==> config.mk <==
export PLATFORM = asap7
export DESIGN_NAME = arb_dds_bank_loader
export DESIGN_NICKNAME = d
export VERILOG_FILES = /design/src/rtl/arb_dds_bank_loader.sv
export SDC_FILE = /design/constraint.sdc
export NUM_CORES = 1
export LEC_CHECK = 0
export BUFFER_PORTS_ARGS = -buffer_cell BUFx4_ASAP7_75t_R
export CORE_MARGIN = 3
export CORE_UTILIZATION = 48
export CORNER = BC
export CTS_BUF_LIST = BUFx16f_ASAP7_75t_R
export CTS_CLUSTER_SIZE = 30
export DETAILED_ROUTE_END_ITERATION = 12
export PLACE_DENSITY = 0.82
export REMOVE_ABC_BUFFERS = 1
export SLEW_MARGIN = 20
export SYNTH_ARGS = -nofsm -noshare
export SYNTH_HDL_FRONTEND = slang
export SYNTH_SLANG_ARGS = --single-unit
==> constraint.sdc <==
# times in ps, capacitances in fF
create_clock -name Clock -period 174 [get_ports Clock]
set_clock_uncertainty 15 [all_clocks]
set_input_delay 8.7 -clock Clock [delete_from_list [all_inputs] [get_ports Clock]]
set_output_delay 8.7 -clock Clock [all_outputs]
set_load 5 [all_outputs]
==> src/rtl/arb_dds_bank_loader.sv <==
// Ping-pong bank write controller for the DDS output selector: fills the idle bank, swaps SEL at the next wrap.
// Optional build macro ARB_LOADER_LEN_EN adds the Wave_len output (committed sample count).
//
// state     | meaning
// ----------+-----------------------------------------------------------
// IDLE      | no load in progress, counter at 0, ready for first sample
// LOAD      | writing samples into the inactive bank
// FULL      | inactive bank completely written, waiting for Commit
// SWAP_WAIT | committed, waiting for the next playback Wrap to toggle SEL
module arb_dds_bank_loader #(
    parameter int DATA_W = 16,
    parameter int ADDR_W = 10
) (
    input  logic              Clock,
    input  logic              Reset,
    input  logic [DATA_W-1:0] Din,
    input  logic              Din_valid,
    output logic              Din_ready,
    input  logic              Commit,
    input  logic              Wrap,
    output logic              Wr_en0,
    output logic              Wr_en1,
    output logic [ADDR_W-1:0] Wr_addr,
    output logic [DATA_W-1:0] Wr_data,
    output logic              SEL,
    output logic              Busy,
`ifdef ARB_LOADER_LEN_EN
    output logic [ADDR_W:0]   Wave_len,
`endif
    output logic              Load_done
);

    typedef enum logic [1:0] {
        S_IDLE      = 2'd0,
        S_LOAD      = 2'd1,
        S_FULL      = 2'd2,
        S_SWAP_WAIT = 2'd3
    } state_t;

    localparam logic [ADDR_W:0] LAST_ADDR = {1'b0, {ADDR_W{1'b1}}};
    localparam logic [ADDR_W:0] FULL_LEN  = {1'b1, {ADDR_W{1'b0}}};

    state_t            state_q, state_d;
    logic [ADDR_W:0]   cnt_q, cnt_d;
    logic              sel_q, sel_d;
    logic              load_done_q, load_done_d;
    logic              wr_en0_q, wr_en0_d;
    logic              wr_en1_q, wr_en1_d;
    logic [ADDR_W-1:0] wr_addr_q, wr_addr_d;
    logic [DATA_W-1:0] wr_data_q, wr_data_d;
    logic [ADDR_W:0]   wave_len_q, wave_len_d;

    logic accept;
    logic swap;

    // Ready is forced low while Reset is held so no sample is taken during reset.
    assign accept = Din_valid && Din_ready;
    assign swap   = (state_q == S_SWAP_WAIT) && Wrap;

    always_ff @(posedge Clock) begin
        if (Reset) begin
            state_q     <= S_IDLE;
            cnt_q       <= '0;
            sel_q       <= 1'b0;
            load_done_q <= 1'b0;
            wr_en0_q    <= 1'b0;
            wr_en1_q    <= 1'b0;
            wr_addr_q   <= '0;
            wr_data_q   <= '0;
            wave_len_q  <= FULL_LEN;
        end else begin
            state_q     <= state_d;
            cnt_q       <= cnt_d;
            sel_q       <= sel_d;
            load_done_q <= load_done_d;
            wr_en0_q    <= wr_en0_d;
            wr_en1_q    <= wr_en1_d;
            wr_addr_q   <= wr_addr_d;
            wr_data_q   <= wr_data_d;
            wave_len_q  <= wave_len_d;
        end
    end

    // Commit in the same cycle as the last accept wins over the FULL transition.
    always_comb begin
        state_d = state_q;
        case (state_q)
            S_IDLE: begin
                if (accept) state_d = S_LOAD;
            end
            S_LOAD: begin
                if (Commit)                             state_d = S_SWAP_WAIT;
                else if (accept && (cnt_q == LAST_ADDR)) state_d = S_FULL;
            end
            S_FULL: begin
                if (Commit) state_d = S_SWAP_WAIT;
            end
            S_SWAP_WAIT: begin
                if (Wrap) state_d = S_IDLE;
            end
            default: state_d = S_IDLE;
        endcase
    end

    always_comb begin
        cnt_d = cnt_q;
        if (swap)        cnt_d = '0;
        else if (accept) cnt_d = cnt_q + 1'b1;

        wr_en0_d    = accept && !sel_q;
        wr_en1_d    = accept && sel_q;
        wr_addr_d   = accept ? cnt_q[ADDR_W-1:0] : wr_addr_q;
        wr_data_d   = accept ? Din : wr_data_q;
        sel_d       = swap ? ~sel_q : sel_q;
        load_done_d = swap;
        wave_len_d  = swap ? cnt_q : wave_len_q;
    end

    always_comb begin
        Din_ready = !Reset && ((state_q == S_IDLE) || (state_q == S_LOAD));
        Busy      = (state_q != S_IDLE);
        Wr_en0    = wr_en0_q;
        Wr_en1    = wr_en1_q;
        Wr_addr   = wr_addr_q;
        Wr_data   = wr_data_q;
        SEL       = sel_q;
        Load_done = load_done_q;
    end

`ifdef ARB_LOADER_LEN_EN
    assign Wave_len = wave_len_q;
`else
    logic unused_wave_len;
    assign unused_wave_len = ^wave_len_q;
`endif

endmodule

# == Word level (Yosys, flattened, before mapping) ==
# Cells that the tools add are included.
# word_totals
reg_bits,43
input_bits,21
output_inout_bits,32
elab_cells,37
# classes
add_sub_neg,1
eq_ne,8
n_mux,6
bitwise,1
n_reduce_logical,13
# ops
operator,n
"11-bit by 1-bit adder with 11-bit output, second input constant",1
"11-bit by 10-bit == test with 1-bit output, second input constant",1
2-bit 2-to-1 mux,5
2-bit one-hot mux with 4 select lines,1
1-bit logical AND,6
"2-bit inequality test, second input constant",3
"2-bit == test, second input constant",2
4-bit AND reduction,1
"3-bit inequality test, second input constant",1
"2-bit by 1-bit == test with 1-bit output, second input constant",1
1-bit logical NOT,2
2-bit logical NOT,1
2-bit nonzero test,1
2-bit OR reduction,1
1-bit logical OR,1
1-bit inverter,1

# == Logic depth before layout (Yosys ltp) ==
# Gate-level depths: netlist (run 1).
# logic_depth
ltp_word,8
depth_mapped,6
mapped_depth_nobuf,4

# == Worst setup path after synthesis (run 1) ==
# OpenSTA, ideal clock, no wires.
# synth_path
kind,reg2reg
start,register cnt_q[4]
end,register state_q[0]
setup_time_ps,5.2
t_arrival_ps,167.0
required_time_ps,153.8
slack_ps,-13.2
path_stages_with_launch,5
path_buffers,0
synth_period_minus_slack_ps,187.2
cell_sequence,DFFHQNx1 > OR4x1 > OR5x1 > OR4x1 > AND2x4
# synth_between
elab_chain_cells,4
# synth_lines
element,line,rtl
"start, declared",44,"logic [ADDR_W:0] cnt_q, cnt_d;"
"start signal, assigned",73,cnt_q <= cnt_d;
11-bit by 10-bit == test with 1-bit output,93,else if (accept && (cnt_q == LAST_ADDR)) state_d = S_FULL;
1-bit logical AND,93,
3-bit inequality test (no source line),--,
4-bit AND reduction (no source line),--,
"end signal, assigned",72,state_q <= state_d;
"end, declared",43,"state_t state_q, state_d;"
# No other way between the ends.
# A chain may end at the register's enable or synchronous reset.

# == Worst setup path after layout (run 1) ==
# layout_path
start,register cnt_q[2]
end,register cnt_q[6]
# layout_between
elab_chain_cells,1
# layout_lines
element,line,rtl
11-bit by 1-bit adder with 11-bit output,108,else if (accept) cnt_d = cnt_q + 1'b1;
# No other way between the ends.

==> results of run 1 <==
-- cell families (layout without fill, tap and decap cells) --
family	after synthesis	in the layout	synth area share, %
AOI/OAI and AO/OA	61	61	24.2
and+or+nand+nor	45	45	16.6
buffers and inverters	49	150	10.4
xor gates and xnor gates	1	1	0.616
DFF	43	43	48.2
-- tightest hold or removal path: cells and delay by family --
kind | cells | cell delay, ps
AOI/OAI and AO/OA | 1 | 11
buffers and inverters | 2 | 27
and+or+nand+nor | 1 | 14
-- state kept, by name (all words and copies together), names as in the netlist --
name	count
Load_done	1
SEL	1
Wr_addr	10
Wr_data	16
Wr_en0	1
Wr_en1	1
cnt_q	11
state_q	2
-- power groups by stage --
stage / combinational [W] / sequential (W) / clock, W
finish: 0.000216 / 0.000415 / 0.000417
global route: 0.000226 / 0.000416 / 0.000429
CTS: 0.000217 / 0.000416 / 0.000418
detailed placement: 0.000199 / 0.000424 / 0
global placement: 0.000198 / 0.000424 / 0
floorplan: 0.000123 / 0.000425 / 0
-- repair_timing --
action	in CTS	in global routing
endpoints found under the hold margin	20	0
gates resized for setup	1	0
hold buffers	35	0
setup buffers	0	2
pin swaps	4	3
setup endpoints to repair	6	7
-- path summary, 6_finish.rpt --
path | from | cells after the start | end | slack (ps)
worst max-delay path | cnt_q[2] | 5 | cnt_q[6] | -0.5
worst min-delay path | Wrap | 4 | cnt_q[1] | 5
worst max register to register | cnt_q[2] | 5 | cnt_q[6] | -0.5
worst min register to register | SEL | 1 | Wr_en0 | 29
-- metal layers --
layer | track usage, % | wire (µm)
M3 | 7.88 | 268
M4 | 2.06 | 54
M6 | 0 | 0
M7 | 0 | 0
M5 | 1.91 | 42
M2 | 8.60 | 258
-- stage by stage --
step	cell area, µm²	power (W)	TNS [ps]
floorplan	24.9	0.000547	-1753
global placement	33.4	0.000622	-22.5
detailed placement	33.4	0.000623	-30.8
CTS	37.7	0.00105	-2.13
global route	37.9	0.00107	-13.4
finish	37.9	0.00105	-1.31
-- cells in the final DEF (no fill, tap or decap) --
cell and instances:
AOI21x1 1, OR3x4 1, BUFx3 16, OR4x1 4, OR4x2 2, OR3x1 3, BUFx16f 5, INVx2 3
AND3x1 7, OA21x2 22, AO21x1 17, BUFx4 52, INVx1 36, OR2x4 2, DFFHQNx1 43, OR5x1 2
OA211x2 15, OAI21x1 6, NOR3x1 1, XOR2x2 1, BUFx2 35, OR2x2 1, BUFx6f 3, NAND2x1 14
AND2x4 1, NOR2x1 2, AND2x2 5
-- area by class of cell --
| type | instances | area, µm² | share of cell area [%] |
|---|---|---|---|
| clock inverter | 3 | 0.175 | 0.462 |
| sequential | 43 | 12.5 | 33.1 |
| clock buffer | 5 | 1.60 | 4.23 |
| tap | 52 | 1.52 | 4.00 |
| multi-input combinational | 107 | 10.8 | 28.5 |
| timing repair buffer | 106 | 9.70 | 25.6 |
| inverter | 36 | 1.57 | 4.15 |
==> key figures, run 1 <==
Worst hold path
  – Worst hold path class: in2reg

GRT
  – Total GRT Usage: 4.19%
  – Maximum number of pins on one net before global-route repair: 33
  – Total congestion overflow: 0
  – Via count of the first global-routing pass: 1979
  – Wire length of the first global-routing pass: 961 µm

Setup path
  – Required @ worst endpoint: 182 ps
  – Worst path slowest cell: DFFHQNx1
  – Arrival time at the worst endpoint: 182 ps
  – Critical path buffers and inverters: 1
  – Family of cells with the greatest summed delay on the critical path: simple AND/OR/NAND/NOR gates
  – Critical path endpoint category: flop
  – Largest incremental delay on the critical path: 40 ps
  – Cell occurring most often along the worst timing path: OR4x1
  – Maximum fanout encountered on the critical timing path: 6
  – CP cell instances: OR4x1 > OR4x1 > BUFx3 > OAI21x1 > OA211x2
  – Category of the most critical setup path: reg2reg
  – Launching element type of the critical path: flop

Finish
  – Share of post-route cells with drive strength above 1: 54.7%
  – Total Nets Final: 320
  – Number of filler instances in the final layout: 237
  – Fraction of the core area covered by cells at the end of the flow: 74.1%
  – Diode insertion count for antenna repair: 0
  – Area Overhead vs Synth: 45.7%
  – Final Instance Count excl. Fillers: 352

Yosys
  – Number of flip-flops and latches in the synthesized netlist: 43
  – YS warnings: 1
  – Area share of the leading cell type in the synthesized netlist: 48.2%
  – Synth area leader: DFFHQNx1
  – Number of instances in the synthesized netlist: 199
  – Number of different library cells in the post-synthesis netlist: 24
  – Most frequently used flop master after synthesis: DFFHQNx1
  – Area contributors post-synth: DFFHQNx1 (48%), OA21x2 (8.6%), OA211x2 (6.7%)
  – Sequential fraction of the synthesis area: 48.2%
  – Synth Area per Inst: 0.131 µm²
  – Top cell types by occurrence after synthesis: DFFHQNx1 (43), INVx1 (36), OA21x2 (22)
  – Netlist area before placement: 26.0 µm²
  – Most repeated cell in the gate-level netlist after synthesis: DFFHQNx1
  – Fraction of registers with async set or reset after synthesis: 0%

Detailed routing
  – Post-route DRC violation count: 0
  – Final wirelength: 623 µm
  – DRC marker count from the first detailed-route iteration: 39
  – Post-detailed-route via-to-cell ratio: 5.80
  – Wire length per cell: 1.77 µm
  – Routed via count: 2040
  – Number of nets still failing antenna checks after routing: 0
  – First-pass iteration count of the detailed router: 3

STA
  – Shortest period the worst path allows: 174 ps
  – Achievable frequency: 5.73 GHz
  – Least-Margin Pin Slew: 45.1 ps
  – Final-report setup violation count: 4
  – Period Utilization, post-route: 100%
  – Post-route worst setup slack: -0.473 ps
  – Headroom to the max-slew limit: 85.9%
  – Final slew viol count: 0
  – Worst hold slack after final layout: 4.95 ps
  – Final Hold Vio Count: 0
  – Setup repair after global routing missed its margin: yes

Outcome
  – Status: complete, but fails checks
  – Failing checks: setup timing

Power
  – Int Pwr: 0.000787 W
  – Sequential group share of total power: 39.6%
  – Leakage power figure: 25.3 nW
  – Psw: 0.000262 W
  – P per Cell Area: 27700 nW/µm²
  – Part of the power in the clock network: 39.8%
  – Combinational share of power: 20.6%
  – Worst ir drop on vdd: 8670 µV
  – Switching fraction of total power: 24.9%

CTS
  – CTS HTree Levels: 2
  – Maximum clock insertion buffer count: 2
  – CTS clock-pin slew for the worst setup and hold paths: 9 ps
  – Root Buffer Master: BUFx16f
  – Clock tree from TritonCTS: done
  – Skew-Pair Late Insertion Delay: 32 ps
  – Sinks on the clock net: 43
  – Total CTS buffers: 5

Floorplan
  – I/O Pins: 53
  – Die boundary height: 13.4 µm
  – Row Count: 26
  – DIE WIDTH: 13.4 µm
  – Die area: 179 µm²
  – Core ar.: 51.2 µm²
  – Initial Utilization: 50.9%

Place
  – Post-DP HPWL: 457 µm
  – Setup WS pre-CTS: -6.27 ps
  – RePlAce Congestion: 0.501
  – Placed instance count: 307
  – Buffers added on ports: 52

Run
  – # Max-Cap Violations: 0
Power figures use the tool's default switching activity.
==> run 2: changes to the inputs <==
--- a/config.mk
+++ b/config.mk
@@ -13,6 +13,7 @@
 export CTS_CLUSTER_SIZE = 30
 export DETAILED_ROUTE_END_ITERATION = 12
 export PLACE_DENSITY = 0.82
+export RECOVER_POWER = 25
 export REMOVE_ABC_BUFFERS = 1
 export SLEW_MARGIN = 20
 export SYNTH_ARGS = -nofsm -noshare
==> run 2 against run 1 <==
Compared with the run above:
- the flow still finishes with violations (setup timing)
- largest power group unchanged
- worst hold slack about the same
- critical path type unchanged
- worst setup slack about the same
- critical endpoint unchanged
- sequential share of layout area increased by 0.064 points
==> key figures, run 2 (synthesis gave the netlist of run 1 again) <==
Power
  – Leakage power figure: 25.1 nW
  – P per Cell Area: 27700 nW/µm²
  – Worst ir drop on vdd: 8670 µV

GRT
  – Total congestion overflow: 0
  – Wire length of the first global-routing pass: 961 µm
  – Maximum number of pins on one net before global-route repair: 33
  – Total GRT Usage: 4.19%
  – Via count of the first global-routing pass: 1979

Floorplan
  – Core ar.: 51.2 µm²
  – DIE WIDTH: 13.4 µm
  – I/O Pins: 53
  – Row Count: 26
  – Die area: 179 µm²
  – Die boundary height: 13.4 µm
  – Initial Utilization: 50.9%

Place
  – Setup WS pre-CTS: -6.27 ps
  – Placed instance count: 307
  – Post-DP HPWL: 457 µm
  – Placed cell areas: 33.4 µm²
  – RePlAce Congestion: 0.501
  – Buffers added on ports: 52

CTS
  – Total CTS buffers: 5
  – Maximum clock insertion buffer count: 2
  – Skew-Pair Late Insertion Delay: 32 ps
  – CTS HTree Levels: 2
  – Root Buffer Master: BUFx16f
  – Clock tree from TritonCTS: done
  – CTS clock-pin slew for the worst setup and hold paths: 9 ps
  – Sinks on the clock net: 43

STA
  – Headroom to the max-slew limit: 85.9%
  – Final slew viol count: 0
  – Final-report setup violation count: 3
  – Least-Margin Pin Slew: 45.1 ps
  – Period Utilization, post-route: 100%
  – Achievable frequency: 5.73 GHz
  – Setup repair after global routing missed its margin: yes
  – Post-route worst setup slack: -0.457 ps
  – Final Hold Vio Count: 0
  – Worst hold slack after final layout: 4.98 ps
  – Shortest period the worst path allows: 174 ps

Detailed routing
  – Post-detailed-route via-to-cell ratio: 5.81
  – Number of nets still failing antenna checks after routing: 0
  – DRC marker count from the first detailed-route iteration: 39
  – Wire length per cell: 1.77 µm
  – Final wirelength: 624 µm
  – Routed via count: 2045
  – First-pass iteration count of the detailed router: 3
  – Post-route DRC violation count: 0

Finish
  – Number of filler instances in the final layout: 238
  – Final Instance Count excl. Fillers: 352
  – Total Nets Final: 320
  – Most frequent standard cell in the layout excluding fill and tap cells: BUFx4
  – Area Overhead vs Synth: 45.4%
  – Diode insertion count for antenna repair: 0
  – Highest-count cells in the layout ignoring fill and taps: BUFx4 (52), DFFHQNx1 (43), INVx1 (36), BUFx2 (36), OA21x2 (22)
  – Flip-flop count of the largest register after layout: 16
  – Post-Layout Inst Area: 37.8 µm²
  – Share of post-route cells with drive strength above 1: 54.7%

Worst hold path
  – Worst hold path depth: 4
  – Worst hold path class: in2reg

Setup path
  – Maximum fanout encountered on the critical timing path: 6
  – Launching element type of the critical path: flop
  – Critical path endpoint category: flop
  – Category of the most critical setup path: reg2reg
  – Arrival time at the worst endpoint: 182 ps
  – Depth of the worst register-to-register path: 5
  – Required @ worst endpoint: 182 ps

Outcome
  – Failing checks: setup timing
  – Status: complete, but fails checks

Run
  – # Max-Cap Violations: 0
-- run 2: cell count changes in the layout (fill, tap and decap cells not counted) --
cell and delta:
BUFx6f -1, BUFx2 +1
-- run 2: what timing repair did --
action	4_1_cts	5_1_grt
hold buffers	35	0
setup buffers	0	2
pin swaps	4	3
endpoints found under the hold margin	20	0
resized for setup	1	0
setup endpoints to repair	6	7
-- run 2: worst paths after layout --
| path | slack, ps | to | start |
|---|---|---|---|
| max reg2reg | -0.5 | cnt_q[6] | cnt_q[2] |
| min reg2reg | 29 | Wr_en0 | SEL |
| min | 5 | cnt_q[1] | Wrap |
| max | -0.5 | cnt_q[6] | cnt_q[2] |
-- run 2: final cells by class --
type,count,area (µm²),area share [%]
inverters,36,1.57,4.16
well taps,52,1.52,4.01
clock buffers,5,1.60,4.24
multi-input cells,107,10.8,28.6
repair buffers,106,9.62,25.4
clock inverters,3,0.175,0.462
flip-flops and latches,43,12.5,33.1
-- run 2: critical path, cell delays in order (launching register included) --
cell and delay (ps):
DFFHQNx1 40, OR4x1 28, OR4x1 32, BUFx3 21, OAI21x1 9, OA211x2 20
-- run 2: metal layers --
metal	vias up	wire length (µm)	share of wire (%)	GRT usage (%)
M1	853	-	-	-
M2	1079	258	41	8.60
M3	84	269	43	7.88
M4	29	54	8.7	2.06
M5	0	42	6.7	1.91
M6	0	0	0	0
M7	-	0	0	0
-- run 2: report_power, final --
group	switching [W]	internal [W]	leakage (nW)
clock network	0.000150	0.000267	1.73
registers	0.00000873	0.000407	6.94
logic	0.000103	0.000113	16.4
total	0.000261	0.000787	25.1
-- run 2: metrics by stage --
stage | setup TNS, ps | utilization (%) | total power [W]
finish | -1.28 | 73.9 | 0.00105
global route | -14.3 | 73.9 | 0.00107
CTS | -2.13 | 73.7 | 0.00105
detailed placement | -30.8 | 65.2 | 0.000623
global placement | -22.5 | 65.2 | 0.000622
floorplan | -1753 | - | 0.000547
==> run 3: changes to the inputs <==
--- a/config.mk
+++ b/config.mk
@@ -12,7 +12,7 @@
 export CTS_BUF_LIST = BUFx16f_ASAP7_75t_R
 export CTS_CLUSTER_SIZE = 30
 export DETAILED_ROUTE_END_ITERATION = 12
-export PLACE_DENSITY = 0.82
+export PLACE_DENSITY_LB_ADDON = 0.25
 export RECOVER_POWER = 25
 export REMOVE_ABC_BUFFERS = 1
 export SLEW_MARGIN = 20
==> run 3 against run 2 <==
Compared with the run above:
- cell count is 1.4% higher
- combinational power hardly changed
- core utilization is 0.80 points higher
- critical endpoint unchanged
- sequential power is essentially flat
- the run now ends clean
- non-clock buffer count increased by 5
- design area up 1.1%
- first-iteration DRC count is 69% higher
- wire length down 1.1%
==> key figures, run 3 (synthesis gave the netlist of run 1 again) <==
Finish
  – Most frequent standard cell in the layout excluding fill and tap cells: BUFx4
  – Share of post-route cells with drive strength above 1: 54.8%
  – Highest-count cells in the layout ignoring fill and taps: BUFx4 (52), DFFHQNx1 (43), INVx1 (37)
  – Flip-flop count of the largest register after layout: 16
  – Area Overhead vs Synth: 46.9%
  – Number of filler instances in the final layout: 267
  – Final Instance Count excl. Fillers: 357
  – Total Nets Final: 325
  – Diode insertion count for antenna repair: 0

Setup path
  – Critical path endpoint category: flop
  – CP cell instances: OR4x1 > OR4x1 > BUFx3 > OAI21x1 > OA211x2
  – Maximum fanout encountered on the critical timing path: 6
  – Launching element type of the critical path: flop
  – Worst path slowest cell: DFFHQNx1
  – Category of the most critical setup path: reg2reg
  – Critical path buffers and inverters: 1
  – Largest incremental delay on the critical path: 40 ps
  – Required @ worst endpoint: 181 ps
  – Family of cells with the greatest summed delay on the critical path: simple AND/OR/NAND/NOR gates
  – Arrival time at the worst endpoint: 180 ps
  – Cell occurring most often along the worst timing path: OR4x1

GRT
  – Wire length of the first global-routing pass: 982 µm
  – Via count of the first global-routing pass: 2038
  – Maximum number of pins on one net before global-route repair: 31
  – Total congestion overflow: 0
  – Total GRT Usage: 4.28%

STA
  – Final-report setup violation count: 0
  – Final slew viol count: 0
  – Shortest period the worst path allows: 173 ps
  – Least-Margin Pin Slew: 37.6 ps
  – Period Utilization, post-route: 99.3%
  – Final Hold Vio Count: 0
  – Worst hold slack after final layout: 2.99 ps
  – Headroom to the max-slew limit: 88.2%
  – Achievable frequency: 5.79 GHz
  – Setup repair after global routing missed its margin: yes

CTS
  – Sinks on the clock net: 43
  – Root Buffer Master: BUFx16f
  – Maximum clock insertion buffer count: 2
  – Count of cells resized by post-cts repair: 0
  – Skew-Pair Late Insertion Delay: 32 ps
  – Clock tree from TritonCTS: done
  – CTS HTree Levels: 2
  – CTS clock-pin slew for the worst setup and hold paths: 9 ps
  – Total CTS buffers: 5

Detailed routing
  – Amount of wire on M3 after detailed routing: 288 µm
  – Wire length the detailed router placed on M2: 234 µm
  – Final wirelength: 617 µm
  – Total length of routed M4 wires: 47 µm
  – DRC marker count from the first detailed-route iteration: 66
  – Post-detailed-route via-to-cell ratio: 5.65
  – Post-route DRC violation count: 0
  – Routed via count: 2017
  – First-pass iteration count of the detailed router: 2
  – Number of nets still failing antenna checks after routing: 0
  – Wire length per cell: 1.73 µm

Place
  – Buffers added on ports: 52
  – Post-DP HPWL: 459 µm
  – RePlAce Congestion: 0.491
  – Placed instance count: 311

Run
  – # Max-Cap Violations: 0

Floorplan
  – Die boundary height: 13.4 µm
  – Die area: 179 µm²
  – Core ar.: 51.2 µm²
  – Row Count: 26
  – DIE WIDTH: 13.4 µm
  – Initial Utilization: 50.9%
  – I/O Pins: 53

Power
  – P per Cell Area: 27300 nW/µm²
  – Leakage power figure: 25.8 nW
  – Worst ir drop on vdd: 7660 µV

Outcome
  – Status: finished, final reports clean

Worst hold path
  – Worst hold path class: in2reg
## run 3: cell types whose count changed in the layout (fill, tap and decap cells not counted), sizes merged
cell,before,now
BUF,111,116
## run 3: worst reg2reg max path: cells and delay by family (launching register included)
family	cells	stage delay [ps]
and+or+nand+nor	2	58
buffers and inverters	1	21
DFF	1	40
AOI/OAI and AO/OA	2	30
## run 3: layout make-up
cell class	count	area, µm²	area share, %
repair buffers	111	10.1	26.3
well taps	52	1.52	3.96
clock buffers	5	1.60	4.19
multi-input cells	107	10.8	28.2
inverters	36	1.57	4.12
flip-flops and latches	43	12.5	32.8
clock inverters	3	0.160	0.419
## run 3: power breakdown
group	leakage [nW]	total, W	internal, W	switching (W)
registers	6.94	0.000416	0.000407	0.00000877
logic	17.1	0.000216	0.000114	0.000102
clock network	1.71	0.000412	0.000266	0.000145
total	25.8	0.00104	0.000787	0.000256
## run 3: final timing paths
kind	startpoint	to	slack, ps	depth (start not counted)
min	Wrap	cnt_q[1]	3	4
max reg2reg	cnt_q[0]	cnt_q[6]	1	5
max	cnt_q[0]	cnt_q[6]	1	5
min reg2reg	SEL	SEL	31	1
## run 3: timing repair
item,in CTS,in global routing
hold buffers,35,0
hold endpoints to repair,20,0
pin swaps,2,4
setup buffers,3,0
setup endpoints to repair,6,6
## run 3: layer usage
metal / GRT usage, % / vias to the layer above / part of all wire [%]
M1: - / 863 / -
M2: 8.56 / 1027 / 38
M3: 8.39 / 83 / 47
M4: 1.66 / 44 / 7.6
M5: 2.18 / 0 / 7.6
M6: 0 / 0 / 0
M7: 0 / - / 0
## run 3: through the flow
step | utilization (%) | cell area [µm²] | setup TNS, ps | worst slack (ps) | power, W
2_1_floorplan | - | 24.9 | -1753 | -56.8 | 0.000547
3_3_place_gp | 65.9 | 33.7 | -31.2 | -6.51 | 0.000623
3_5_place_dp | 65.9 | 33.7 | -40.8 | -8.65 | 0.000625
4_1_cts | 74.9 | 38.3 | 0 | 0.138 | 0.00105
5_1_grt | 74.7 | 38.2 | -5.69 | -2.38 | 0.00107
6_report | 74.7 | 38.2 | 0 | 1.30 | 0.00104
